$ cat src/rtl/mem_access_unit.sv
// Load/store unit between a core request port and a single-outstanding memory port.
// Handles lane alignment, store replication, load extension, address errors and flush.
module mem_access_unit #(
    parameter int DATA_W = 32,
    parameter int ADDR_W = 32
) (
    input  logic              clk,
    input  logic              resetn,
    input  logic              req_valid,
    output logic              req_ready,
    input  logic              req_we,
    input  logic [1:0]        req_size,
    input  logic              req_signed,
    input  logic [ADDR_W-1:0] req_addr,
    input  logic [DATA_W-1:0] req_wdata,
    input  logic              flush,
    output logic              resp_valid,
    input  logic              resp_ready,
    output logic [DATA_W-1:0] resp_rdata,
    output logic              err_valid,
    output logic              err_store,
    output logic [ADDR_W-1:0] err_badvaddr,
    output logic              mem_req,
    input  logic              mem_gnt,
    output logic [DATA_W/8-1:0] mem_wen,
    output logic [ADDR_W-1:0] mem_addr,
    output logic [DATA_W-1:0] mem_wdata,
    input  logic              mem_rvalid,
    input  logic [DATA_W-1:0] mem_rdata
);

    localparam int NB  = DATA_W / 8;
    localparam int OFS = $clog2(NB);

    typedef enum logic [2:0] {
        IDLE,
        ISSUE,
        WAIT,
        RESP,
        DRAIN
    } state_t;

    state_t state;
    state_t state_next;

    logic            is_store;
    logic [1:0]      size_q;
    logic            signed_q;
    logic [OFS-1:0]  lane_q;

    logic            handshake;
    logic            misaligned;
    logic            accept;
    logic            bad_req;
    int              nbytes;
    logic [NB-1:0]   wen_next;
    logic [DATA_W-1:0] wdata_next;

    logic [DATA_W-1:0] shifted;
    logic [DATA_W-1:0] load_mask;
    logic              sign_bit;
    logic [DATA_W-1:0] load_data;

    assign req_ready  = (state == IDLE);
    assign handshake  = req_valid && req_ready;
    assign accept     = handshake && !misaligned;
    assign bad_req    = handshake && misaligned;
    assign resp_valid = (state == RESP) && !flush;

    always_comb begin
        misaligned = 1'b0;
        case (req_size)
            2'd0:    misaligned = 1'b0;
            2'd1:    misaligned = req_addr[0];
            2'd2:    misaligned = |req_addr[1:0];
            default: misaligned = (DATA_W == 32) || (|req_addr[2:0]);
        endcase
    end

    // Store lane enables and replicated write data, computed from the live request.
    always_comb begin
        wen_next   = '0;
        wdata_next = '0;
        nbytes     = 1 << req_size;
        for (int i = 0; i < NB; i++) begin
            wen_next[i] = req_we
                       && (i >= int'(req_addr[OFS-1:0]))
                       && (i < int'(req_addr[OFS-1:0]) + nbytes);
            wdata_next[8*i +: 8] = req_wdata[8*(i & (nbytes - 1)) +: 8];
        end
    end

    // Load extraction: shift the addressed lane down, mask, then optionally sign-fill.
    always_comb begin
        shifted   = mem_rdata >> {lane_q, 3'b000};
        load_mask = '0;
        for (int i = 0; i < DATA_W; i++) begin
            load_mask[i] = (i < (8 << size_q));
        end
        case (size_q)
            2'd0:    sign_bit = shifted[7];
            2'd1:    sign_bit = shifted[15];
            2'd2:    sign_bit = shifted[31];
            default: sign_bit = shifted[DATA_W-1];
        endcase
        load_data = (shifted & load_mask) | ((signed_q && sign_bit) ? ~load_mask : '0);
    end

    always_ff @(posedge clk or negedge resetn) begin
        if (!resetn) begin
            state <= IDLE;
        end else begin
            state <= state_next;
        end
    end

    always_comb begin
        state_next = state;
        case (state)
            IDLE: begin
                if (accept) state_next = ISSUE;
            end
            ISSUE: begin
                if (mem_gnt) begin
                    if (flush) state_next = is_store ? IDLE : DRAIN;
                    else       state_next = is_store ? RESP : WAIT;
                end else if (flush) begin
                    state_next = IDLE;
                end
            end
            WAIT: begin
                if (mem_rvalid)  state_next = flush ? IDLE : RESP;
                else if (flush)  state_next = DRAIN;
            end
            RESP: begin
                if (flush || resp_ready) state_next = IDLE;
            end
            DRAIN: begin
                if (mem_rvalid) state_next = IDLE;
            end
            default: state_next = IDLE;
        endcase
    end

    // Request capture, memory-side registers, response data and error reporting.
    always_ff @(posedge clk or negedge resetn) begin
        if (!resetn) begin
            mem_req      <= 1'b0;
            mem_wen      <= '0;
            mem_addr     <= '0;
            mem_wdata    <= '0;
            is_store     <= 1'b0;
            size_q       <= '0;
            signed_q     <= 1'b0;
            lane_q       <= '0;
            resp_rdata   <= '0;
            err_valid    <= 1'b0;
            err_store    <= 1'b0;
            err_badvaddr <= '0;
        end else begin
            err_valid <= bad_req;
            if (bad_req) begin
                err_store    <= req_we;
                err_badvaddr <= req_addr;
            end

            if (accept) begin
                mem_req   <= 1'b1;
                mem_addr  <= {req_addr[ADDR_W-1:OFS], {OFS{1'b0}}};
                mem_wen   <= wen_next;
                mem_wdata <= wdata_next;
                is_store  <= req_we;
                size_q    <= req_size;
                signed_q  <= req_signed;
                lane_q    <= req_addr[OFS-1:0];
            end else if (state == ISSUE && (mem_gnt || flush)) begin
                mem_req <= 1'b0;
                mem_wen <= '0;
            end

            if (state == ISSUE && mem_gnt && is_store) begin
                resp_rdata <= '0;
            end
            if (state == WAIT && mem_rvalid && !flush) begin
                resp_rdata <= load_data;
            end
        end
    end

endmodule

$ cat config.mk
export PLATFORM = asap7
export DESIGN_NAME = mem_access_unit
export DESIGN_NICKNAME = d
export VERILOG_FILES = /design/src/rtl/mem_access_unit.sv
export SDC_FILE = /design/constraint.sdc
export NUM_CORES = 1
export LEC_CHECK = 0
export ABC_AREA = 1
export BUFFER_PORTS_ARGS = -buffer_cell BUFx2_ASAP7_75t_R
export CAP_MARGIN = 30
export CORE_ASPECT_RATIO = 2
export CORE_MARGIN = 1.2
export CORE_UTILIZATION = 58
export CORNER = BC
export CTS_CLUSTER_DIAMETER = 10
export CTS_CLUSTER_SIZE = 20
export DETAILED_ROUTE_END_ITERATION = 6
export PLACE_DENSITY = 0.9
export RECOVER_POWER = 50
export SETUP_SLACK_MARGIN = 15.0
export SLEW_MARGIN = 25
export SYNTH_ARGS = -nofsm -noshare
export SYNTH_HDL_FRONTEND = slang
export SYNTH_SLANG_ARGS = --single-unit
$ cat constraint.sdc
# times in ps, capacitances in fF
create_clock -name clk -period 470 [get_ports clk]
set_input_delay 47 -clock clk [delete_from_list [all_inputs] [get_ports clk]]
set_output_delay 47 -clock clk [all_outputs]
set_load 2 [all_outputs]
=== Yosys cells after proc, flatten, opt, wreduce, memory -nomap -nowiden ===
Index checks and enable logic that the tools add are counted.

* $add $sub $neg: 2
* Magnitude comparators: 39
* Equal/unequal tests: 12
* Shifts and indexed selects: 6
* Muxes and demuxes: 21
* Bitwise gates (word level): 3
* Reduce and logical (&&, ||, !) cells: 28

{| class="wikitable"
|+ Operators with widths
! kind !! count
|-
| 6-bit by 32-bit < comparator with 1-bit output (first input constant) || 16
|-
| 5-bit by 32-bit < comparator with 1-bit output (first input constant) || 8
|-
| 3-bit by 32-bit < comparator with 1-bit output (first input constant) || 4
|-
| 4-bit by 32-bit < comparator with 1-bit output (first input constant) || 4
|-
| 32-bit 2-to-1 mux || 3
|-
| 1-bit by 32-bit < comparator with 1-bit output (first input constant) || 2
|-
| 2-bit by 32-bit < comparator with 1-bit output (first input constant) || 2
|-
| 32-bit by 6-bit variable part select with 8-bit output || 2
|-
| 3-bit by 32-bit adder with 32-bit output || 1
|-
| 32-bit AND || 1
|-
| 32-bit NOT || 1
|-
| 32-bit OR || 1
|-
| 32-bit by 5-bit variable part select with 8-bit output || 1
|-
| 1-bit by 2-bit << shifter with 32-bit output (first input constant) || 1
|-
| 4-bit by 2-bit << shifter with 32-bit output (first input constant) || 1
|-
| 32-bit by 5-bit >> shifter with 32-bit output || 1
|-
| 3-bit 2-to-1 mux || 9
|-
| 1-bit logical AND || 17
|-
| 3-bit one-hot mux with 5 select lines || 1
|-
| 4-bit 2-to-1 mux || 2
|-
| 3-bit by 2-bit == test with 1-bit output (second input constant) || 2
|-
| 3-bit != test (second input constant) || 2
|-
| 5-bit AND reduction || 1
|-
| 2-bit by 1-bit == test with 1-bit output (second input constant) || 2
|-
| other kinds (18) || 26
|}

* Register bits: 142
* Input port bits: 107
* Output and inout port bits: 137
* Word-level logic and storage cells: 124

=== Depth between registers and ports, before layout ===
Gate-level depths: netlist (run 1).

* Depth in word-level cells: 6
* Gate-level depth with buffers: 9

=== Worst setup path after synthesis (run 1) ===
OpenSTA, ideal clock, no wires.

* Path kind: register to register
* From: register state[0]
* To: register resp_rdata[10]
* Setup time: 6.4 ps
* Arrival: 201.9 ps
* Data required time: 463.6 ps
* Path slack: 261.7 ps
* Stages on the path, launching flop included: 10
* Path buffers: 1
* Period minus slack after synthesis: 208.3 ps
* Cell sequence: DFFASRHQNx1 -> INVx1 -> AND3x1 -> AND2x2 -> NAND2x1 -> NAND2x2 -> INVx2 -> BUFx3 -> NAND2x1 -> OAI21x1

* Longest elaborated chain between the ends: 4
* Elaborated cells between the ends (all ways): 8

{| class="wikitable"
|+ Ends and longest elaborated chain
! item !! line !! RTL
|-
| from (decl) || 43 || <nowiki>state_t state;</nowiki>
|-
| from (signal assigned) || 113 || <nowiki>state <= state_next;</nowiki>
|-
| 3-bit by 2-bit == test with 1-bit output / 3-bit by 1-bit == test with 1-bit output (equally long branches) || 184, 181 ||
|-
| 1-bit logical AND (on tied branches) (2 in series) || 184, 181 ||
|-
| 32-bit 2-to-1 mux / 2-bit nonzero test (equally long branches) || - ||
|-
| to (signal assigned) || 185 || <nowiki>resp_rdata <= load_data;</nowiki>
|-
| to (decl) || 19 || <nowiki>output logic [DATA_W-1:0] resp_rdata,</nowiki>
|}

Parallel ways exist; a longest one is shown, timed or not.
A chain may end at the register's enable or synchronous reset.

=== Final worst setup path (run 1) ===
* From: register state[1]
* To: register resp_rdata[23]

The elaborated chain is that of the path after synthesis.

==> results of run 1 <==
==> timing repair <==
| action | CTS | global route |
|---|---|---|
| hold buffers | 47 | 3 |
| setup buffers | 0 | 0 |
| resized for setup | 0 | 0 |
| hold endpoints to repair | 55 | 3 |
==> per-stage QoR <==
step	total power, mW	util, %
after global placement	2.17	72.9
after floorplan	1.83	-
after detailed placement	2.19	73.2
after global routing	2.75	78.0
after CTS	2.65	78.1
final	2.66	78.0
==> area by class of cell <==
class	instances	area share, %
clock buffers	20	2.68
flip-flops and latches	142	37.0
multi-input cells	452	30.9
inverters	182	5.53
repair buffers	303	15.4
clock inverters	12	1.25
well taps	142	2.85
tie cells	144	4.33
==> power by group through the flow <==
stage	registers [mW]	clock network [mW]	logic, mW
finish	0.856	0.456	1.35
global route	0.864	0.470	1.41
CTS	0.852	0.456	1.35
detailed placement	0.860	0	1.33
global placement	0.857	0	1.31
floorplan	0.839	0	0.996
==> cells by family (layout without fill, tap and decap cells) <==
group | Yosys count | after routing | synth area share, %
AND/OR/NAND/NOR | 194 | 194 | 15.6
buffers and inverters | 230 | 517 | 10.7
AO/OA/AOI/OAI | 258 | 258 | 25.0
other | 2 | 144 | 0.0791
flip-flops | 142 | 142 | 48.7
==> sequential cells by signal, indices dropped and copies added (netlist names) <==
register,cells
mem_addr,30
mem_req,1
mem_wdata,32
signed_q,1
err_valid,1
err_badvaddr,32
size_q,2
is_store,1
state,3
mem_wen,4
resp_rdata,32
lane_q,2
err_store,1
==> worst min-delay path by stage <==
| stage | startpoint | end | slack, ps | cells after the start |
|---|---|---|---|---|
| 6_report | req_addr[0] | lane_q[0]$_DFFE_PN0P_ | 7 | 2 |
| 5_1_grt | req_addr[1] | lane_q[1]$_DFFE_PN0P_ | 4 | 2 |
| 4_1_cts | req_addr[30] | mem_addr[30]$_DFFE_PN0P_ | 0.03 | 2 |
| 3_5_place_dp | resp_rdata[4]$_DFFE_PN0P_ | resp_rdata[4]$_DFFE_PN0P_ | 38 | 1 |
| 3_3_place_gp | resp_rdata[4]$_DFFE_PN0P_ | resp_rdata[4]$_DFFE_PN0P_ | 38 | 1 |
| 2_1_floorplan | resetn | err_badvaddr[0]$_DFFE_PN0P_ | 30 | 0 |
==> routing by layer <==
metal | routed length (microns) | vias to the layer above
M1 | - | 3289
M7 | 0 | -
M6 | 0 | 0
M5 | 166 | 0
M2 | 802 | 4750
M3 | 1620 | 791
M4 | 344 | 154
==> cells in the final DEF (no fill, tap or decap), types with 2 or more instances in the layout <==
master	netlist	routed
OAI22x1	23	23
AO21x1	104	104
INVx1	178	178
TIEHIx1	1	142
BUFx8	0	3
NOR2x1	62	62
OR2x2	2	2
INVx2	3	3
BUFx3	10	7
AND4x1	4	4
AOI21x1	42	42
DFFASRHQNx1	142	142
OA211x2	4	4
BUFx2	35	294
AOI211x1	2	2
NAND2x2	2	2
OA21x2	23	23
INVx4	0	4
AND3x1	40	40
INVx5	0	5
BUFx10	0	17
AND2x2	24	24
OAI21x1	54	54
TIELOx1	1	2
CKINVDCx5p33	0	3
AO22x1	5	5
NAND2x1	57	57
==> Flow_metrics.wiki, run 1 <==
{| class="wikitable"
! Metric !! Value
|-
| Origin of the critical flop-to-flop path || state[1]$_DFFE_PN0P_
|-
| Highest achievable clock rate || approximately 3200 MHz
|-
| Final Max Slew Viols || 0
|-
| Cells after Synth || 826
|-
| Vias per cell || 6.43
|-
| Global Route M4 Usage || 4.25%
|-
| Cell area reported after detailed placement || 136 sq um
|-
| Number of top-level pins || 244
|-
| First-pass iteration count of the detailed router || 4
|-
| Internal Power || 1.55 mW
|-
| Routability cong. || 0.569
|-
| Arrival time of data at the critical path endpoint || approximately 370 ps
|-
| Core Area || ~190 sq um
|-
| Worst-case register-to-register setup slack || 156 ps
|-
| Global Route Usage Sum || 13.3%
|-
| Power density relative to cell area || 18,300 nW/um^2
|-
| Source of the critical timing path || state[1]$_DFFE_PN0P_
|-
| Number of sinks handled by clock tree synthesis || 142
|-
| Port Buffer Count || about 240
|-
| Biggest area contributors in the synthesized netlist || DFFASRHQNx1 (49%), AO21x1 (8.2%), INVx1 (7.0%)
|-
| WL final || 2930 microns
|-
| Horizontal die dimension || 12.2 microns
|-
| Drt wl/cell || about 2.1 microns
|-
| Post-route standard cell area excluding fillers || 145 sq um
|-
| Share of total power in sequential cells || 32.1%
|-
| Number of cells on the critical path || 8
|-
| Starting utilization of the core area || 59.4%
|-
| Sequential element share of the synthesized area || 48.7%
|-
| Combined area of the multi-input logic cells || roughly 45 sq um
|-
| Slew Limit Headroom || 46.6%
|-
| Most used standard cell by instance count after synthesis || INVx1
|-
| Vias in the first global route || 8,615
|-
| Worst reg2reg path depth || 8
|-
| First-pass GRT wire length || approximately 4500 microns
|-
| Number of synthesis warnings || 1
|-
| Crit path buffers/inverters || 3
|-
| Largest clock skew in the final design || about 4.0 ps
|-
| Final Setup Violations || 0
|-
| Leakage power summed over all cells || between 60 and 70 nW
|-
| Sequential cell area || ~54 sq um
|-
| Most area-hungry cell type in the Yosys netlist || DFFASRHQNx1
|-
| Max-cap check violation count || 0
|-
| Routed vias || 8,984
|-
| Number of buffers created by CTS || 17
|-
| R2r endpoint || resp_rdata[23]$_DFFE_PN0P_
|-
| Async SR Flop Fraction || 100%
|-
| Portion of total power attributed to combinational logic || 50.7%
|-
| Capturing element type of the critical path || flop
|-
| Placed cell count || 1,315
|-
| Number of inserted filler cells in the final layout || 862
|-
| Worst Path Class, Setup || flop to flop
|-
| Nets@finish || 1,349
|-
| Final critical-path required period || 314 ps
|-
| Most frequent cells after synthesis || INVx1 (178), DFFASRHQNx1 (142), AO21x1 (104)
|-
| Setup WS pre-CTS || about 150 ps
|-
| Clock latency on the worst-skew pair || 62 ps
|-
| Pin count of the biggest net entering global routing || 60
|-
| Relative contribution of the clock network to total power || between 10% and 20%
|-
| Clock-pin slew of the registers on the worst-case setup and hold paths || ~12 ps
|-
| HPWL reported at the end of detailed placement || 2200 microns
|-
| Setup crit end || resp_rdata[23]$_DFFE_PN0P_
|-
| Maximum clock insertion buffer count || 2
|-
| Worst endpoint required time || 524 ps
|-
| M2 routing resource usage after global routing || 25.0%
|-
| Netlist cell types || 29
|-
| Chip height || around 22 microns
|-
| Tightest hold margin || between 7 and 8 ps
|-
| Layer with the highest usage || M3
|-
| Cell-by-cell trace of the critical path || INVx1 > AND4x1 > NAND2x1 > BUFx3 > NAND2x2 > INVx2 > NAND2x1 > OAI21x1
|-
| Delay of the slowest cell on the worst path || 55 ps
|-
| Outcome || completed
|-
| Cell family contributing the most delay on the critical path || buffers and inverters
|-
| Grt total ovfl || 0
|-
| Placement Rows || 71
|-
| Starting DRT DRC Count || 222
|-
| GR Util M3 || 30.3%
|-
| CTS tree || built
|-
| Hold crit path type || input pin to flop
|-
| Flip-flop cell with the highest count after synthesis || DFFASRHQNx1
|-
| Total of flip-flops plus latches after synthesis || 142
|-
| Antenna diode count || 0
|-
| Master of the slowest instance on the critical path || INVx2
|-
| Count of antenna-violating nets left after detailed routing || 0
|-
| Setup TNS after final layout || 0 ps
|-
| Sw Pwr || 1.11 mW
|-
| Share of the synthesized area in the top cell type || 48.7%
|-
| Remaining DRCs || 0
|-
| Unrepaired setup endpoints after global routing || no
|-
| Synth Area per Inst || 0.134 sq um
|-
| Most repeated library cell on the critical path || NAND2x1
|-
| Worst Setup Slack, final || 156 ps
|-
| Biggest fanout along the worst timing path || 32
|-
| Actual transition at the worst max-transition pin || 171 ps
|-
| Number of levels the H-tree was split into || 4
|-
| Final worst-path cycle share || 66.9%
|-
| Post-route non-filler standard cell count || 1,397
|-
| Area Growth Syn to Fin || 31.4%
|-
| DIE AREA || 267 sq um
|-
| Hold Vio Cnt, Final || 0
|-
| CTS root buffer || BUFx4
|-
| Maximum ir drop on the vdd rail || 6.13 mV
|-
| Layout cell share with drive strength beyond 1 || 31.6%
|-
| Sw Share || 41.7%
|-
| Combined area of all synthesized cells || 111 sq um
|-
| Type of element launching the critical path || flop
|}
No activity file was read; power rests on OpenSTA's default activity.
==> run 2, diff against run 1 <==
--- a/config.mk
+++ b/config.mk
@@ -5,17 +5,17 @@
 export SDC_FILE = /design/constraint.sdc
 export NUM_CORES = 1
 export LEC_CHECK = 0
-export ABC_AREA = 1
+export ABC_AREA = 0
 export BUFFER_PORTS_ARGS = -buffer_cell BUFx2_ASAP7_75t_R
 export CAP_MARGIN = 30
 export CORE_ASPECT_RATIO = 2
 export CORE_MARGIN = 1.2
-export CORE_UTILIZATION = 58
+export CORE_UTILIZATION = 53
 export CORNER = BC
 export CTS_CLUSTER_DIAMETER = 10
 export CTS_CLUSTER_SIZE = 20
 export DETAILED_ROUTE_END_ITERATION = 6
-export PLACE_DENSITY = 0.9
+export PLACE_DENSITY = 0.84
 export RECOVER_POWER = 50
 export SETUP_SLACK_MARGIN = 15.0
 export SLEW_MARGIN = 25
==> constraint.sdc (replaced) <==
# times in ps, capacitances in fF
create_clock -name clk -period 310 [get_ports clk]
set_input_delay 31 -clock clk [delete_from_list [all_inputs] [get_ports clk]]
set_output_delay 31 -clock clk [all_outputs]
set_load 2 [all_outputs]
==> Flow_metrics.wiki, run 2 <==
{| class="wikitable"
! Metric !! Value
|-
| Outcome || completed
|-
| Routed vias || 8,885 (-1.1%)
|-
| Cells after Synth || 767 (-7.1%)
|-
| Routability cong. || 0.556 (-2.3%)
|-
| Parity-gate share of the synthesized area counting xor and xnor cells || 0% (unchanged)
|-
| Hold Vio Cnt, Final || 0 (unchanged)
|-
| Worst Path Class, Setup || flop to flop
|-
| Final core utilization || 73.6% (-4.4 points)
|-
| Netlist cell types || 36 (+24%)
|-
| Vias per cell || 6.34 (-1.5%)
|-
| DIE AREA || 277 sq um (+4.0%)
|-
| Final Setup Violations || 0 (unchanged)
|-
| Source of the critical timing path || state[1]$_DFFE_PN0P_
|-
| Area Growth Syn to Fin || 36.2%
|-
| Antenna diode count || 0 (unchanged)
|-
| Port Buffer Count || 241 (unchanged)
|-
| Clock latency on the worst-skew pair || 63 ps (about the same)
|-
| Starting utilization of the core area || 54.0% (-5.3 points)
|-
| WL final || 2820 microns (-3.9%)
|-
| Share of the synthesized area in the top cell type || 50.9% (+2.2 points)
|-
| Biggest registers after layout || err_badvaddr x32, mem_wdata x32, resp_rdata x32
|-
| Setup TNS after final layout || 0 ps (unchanged)
|-
| Slew Limit Headroom || 26.0% (-21 points)
|-
| Number of inserted filler cells in the final layout || 921 (+6.8%)
|-
| Max-cap check violation count || 0 (unchanged)
|-
| Final worst-path cycle share || 86.4% (+20 points)
|-
| Number of buffers created by CTS || 17 (unchanged)
|-
| Capturing element type of the critical path || flop
|-
| Most common cell after layout, fill and taps aside || BUFx2
|-
| Biggest fanout along the worst timing path || 36 (+13%)
|-
| Grt total ovfl || 0 (unchanged)
|-
| Sw Share || 37.1% (-4.6 points)
|-
| Number of levels the H-tree was split into || 4 (unchanged)
|-
| Number of sinks handled by clock tree synthesis || 142 (unchanged)
|-
| Number of cells on the critical path || 7 (-1)
|-
| Async SR Flop Fraction || 100% (unchanged)
|-
| Sequential element share of the synthesized area || 50.9% (+2.2 points)
|-
| Setup Buffers After CTS || 0 (unchanged)
|-
| First-pass GRT wire length || 4360 microns (-3.6%)
|-
| Number of top-level pins || 244 (unchanged)
|-
| Nets@finish || 1,350 (+0.074%)
|-
| Post-synthesis compound-gate area fraction || 23.3% (-1.8 points)
|-
| Portion of total power attributed to combinational logic || 47.0% (-3.7 points)
|-
| Chip height || 22.4 microns (+2.1%)
|-
| HPWL reported at the end of detailed placement || 2090 microns (-5.0%)
|-
| Most used standard cell by instance count after synthesis || INVx1
|-
| Combined area of all synthesized cells || 106 sq um (-4.3%)
|-
| Master of the slowest instance on the critical path || DFFASRHQNx1
|-
| Synth Area per Inst || 0.138 sq um (+3.0%)
|-
| Relative contribution of the clock network to total power || 19.0% (+1.9 points)
|-
| Setup WS pre-CTS || 64.6 ps (-86.9 ps)
|-
| Area share of fa/ha/maj cells after synthesis || 0% (unchanged)
|-
| Arrival time of data at the critical path endpoint || 315 ps (-54 ps)
|-
| Maximum ir drop on the vdd rail || 9.68 mV (+58%)
|-
| Total of flip-flops plus latches after synthesis || 142 (unchanged)
|-
| Horizontal die dimension || 12.4 microns (+1.9%)
|-
| Placed cell count || 1,259 (-4.3%)
|-
| R2r endpoint || mem_wdata[23]$_DFFE_PN0P_
|-
| Count of antenna-violating nets left after detailed routing || 0 (unchanged)
|-
| Biggest area contributors in the synthesized netlist || DFFASRHQNx1 (51%), AO21x1 (11%), INVx1 (6.7%)
|-
| Worst-case register-to-register setup slack || 42 ps (-113 ps)
|-
| Cell area reported after detailed placement || 130 sq um (-4.3%)
|-
| Most frequent cells after synthesis || INVx1 (163), DFFASRHQNx1 (142), AO21x1 (139)
|-
| Drt wl/cell || 2.01 microns (-4.2%)
|-
| Clock-pin slew of the registers on the worst-case setup and hold paths || 12 ps (about the same)
|-
| Global Route Usage Sum || 12.4% (-0.94 points)
|-
| Power density relative to cell area || 25,600 nW/um^2 (+39%)
|-
| Vias in the first global route || 8,345 (-3.1%)
|-
| Actual transition at the worst max-transition pin || 237 ps (+65.8 ps)
|-
| Post-route non-filler standard cell count || 1,402 (+0.36%)
|-
| Delay of the slowest cell on the worst path || 65 ps (+10 ps)
|-
| Unrepaired setup endpoints after global routing || no
|-
| Origin of the critical flop-to-flop path || state[1]$_DFFE_PN0P_
|-
| Type of element launching the critical path || flop
|-
| Sw Pwr || 1.37 mW (+23%)
|-
| First-pass iteration count of the detailed router || 4 (unchanged)
|-
| Number of synthesis warnings || 1 (unchanged)
|-
| Setup crit end || mem_wdata[23]$_DFFE_PN0P_
|-
| Cell family contributing the most delay on the critical path || simple AND/OR/NAND/NOR gates
|-
| Pin count of the biggest net entering global routing || 57 (-5.0%)
|-
| Final critical-path required period || 268 ps (-46.6 ps)
|-
| Crit path buffers/inverters || 2 (-1)
|-
| Worst Setup Slack, final || 42.1 ps (-113 ps)
|-
| Dominant combinational cell family by area after synthesis || compound AO/OA/AOI/OAI gates
|-
| Starting DRT DRC Count || 261 (+18%)
|-
| Placement Rows || 73 (+2.8%)
|-
| Remaining DRCs || 0 (unchanged)
|-
| CTS root buffer || BUFx4
|-
| Worst endpoint required time || 357 ps (-167 ps)
|-
| Most area-hungry cell type in the Yosys netlist || DFFASRHQNx1
|-
| Core Area || 196 sq um (+5.1%)
|-
| Hold crit path type || input pin to flop
|-
| Largest clock skew in the final design || 3.97 ps (-0.0424 ps)
|-
| Cell-by-cell trace of the critical path || AND3x1 > NAND2x2 > NOR2x1 > BUFx6f > OA211x2 > BUFx2 > AOI21x1
|-
| Most frequent cells in the layout || BUFx2 (356), INVx1 (163), DFFASRHQNx1 (142), TIEHIx1 (142), AO21x1 (139)
|-
| Pwr Total || 3.68 mW (+38%)
|-
| Simple-gate area share of the yosys netlist || 14.4% (-1.2 points)
|-
| Highest achievable clock rate || 3730 MHz (+17%)
|-
| Final Max Slew Viols || 0 (unchanged)
|-
| Layout cell share with drive strength beyond 1 || 43.4% (+12 points)
|-
| Tightest hold margin || 3.35 ps (-3.90 ps)
|-
| Maximum clock insertion buffer count || 2 (unchanged)
|-
| Post-route standard cell area excluding fillers || 144 sq um (-0.83%)
|-
| Flip-flop cell with the highest count after synthesis || DFFASRHQNx1
|-
| Worst reg2reg path depth || 7 (-1)
|-
| Leakage power summed over all cells || 69.1 nW (+2.7%)
|-
| Share of total power in sequential cells || 34.0% (+1.9 points)
|-
| CTS tree || built
|-
| Internal Power || 2.32 mW (+49%)
|}
[run 2: power groups by stage]
| stage | clock (mW) | sequential [mW] | combinational, mW |
|---|---|---|---|
| 3_3_place_gp | 0 | 1.26 | 1.67 |
| 4_1_cts | 0.704 | 1.25 | 1.73 |
| 6_report | 0.701 | 1.25 | 1.73 |
| 2_1_floorplan | 0 | 1.23 | 1.27 |
| 5_1_grt | 0.727 | 1.27 | 1.81 |
| 3_5_place_dp | 0 | 1.26 | 1.69 |
[run 2: tightest hold or removal path, stage by stage]
cell and delay (ps):
BUFx2 10, BUFx2 18, AO21x1 18
[run 2: cell type report]
type	instances	area (sq um)	share of cell area, %
tie	144	6.30	4.37
tap	146	4.26	2.95
inverter	165	7.25	5.03
clock inverter	12	1.81	1.25
timing repair buffer	365	26.9	18.6
sequential	142	53.8	37.3
clock buffer	20	4.01	2.78
multi-input combinational	408	39.8	27.6
[run 2: cell families (layout without fill, tap and decap cells)]
| logic type | after synthesis | in the layout |
|---|---|---|
| buf+inv | 215 | 562 |
| flops | 142 | 142 |
| simple gates | 169 | 169 |
| compound gates | 239 | 239 |
| other cells | 2 | 144 |
[run 2: what timing repair did]
item / in CTS / in global routing
gates resized for setup: 0 / 0
hold endpoints to repair: 144 / 3
hold buffers: 109 / 2
[run 2: worst min path at each step]
| stage | from | endpoint | slack, ps | cells past startpoint |
|---|---|---|---|---|
| after global placement | mem_wdata[17]$_DFFE_PN0P_ | mem_wdata[17]$_DFFE_PN0P_ | 39 | 1 |
| after floorplan | resetn | err_badvaddr[0]$_DFFE_PN0P_ | 14 | 0 |
| after detailed placement | mem_wdata[23]$_DFFE_PN0P_ | mem_wdata[23]$_DFFE_PN0P_ | 40 | 1 |
| after global routing | req_addr[0] | err_badvaddr[0]$_DFFE_PN0P_ | 0.2 | 3 |
| after CTS | req_size[1] | size_q[1]$_DFFE_PN0P_ | 0.5 | 3 |
| final | req_addr[0] | err_badvaddr[0]$_DFFE_PN0P_ | 3 | 3 |
[run 2: layer usage]
metal | part of all wire (%) | track usage, % | wire length [microns] | vias to the layer above
M1 | - | - | - | 3272
M7 | 0 | 0 | 0 | -
M6 | 0 | 0 | 0 | 0
M4 | 11 | 4.90 | 312 | 141
M5 | 5.4 | 4.49 | 151 | 0
M2 | 29 | 22.9 | 813 | 4753
M3 | 55 | 27.9 | 1540 | 719
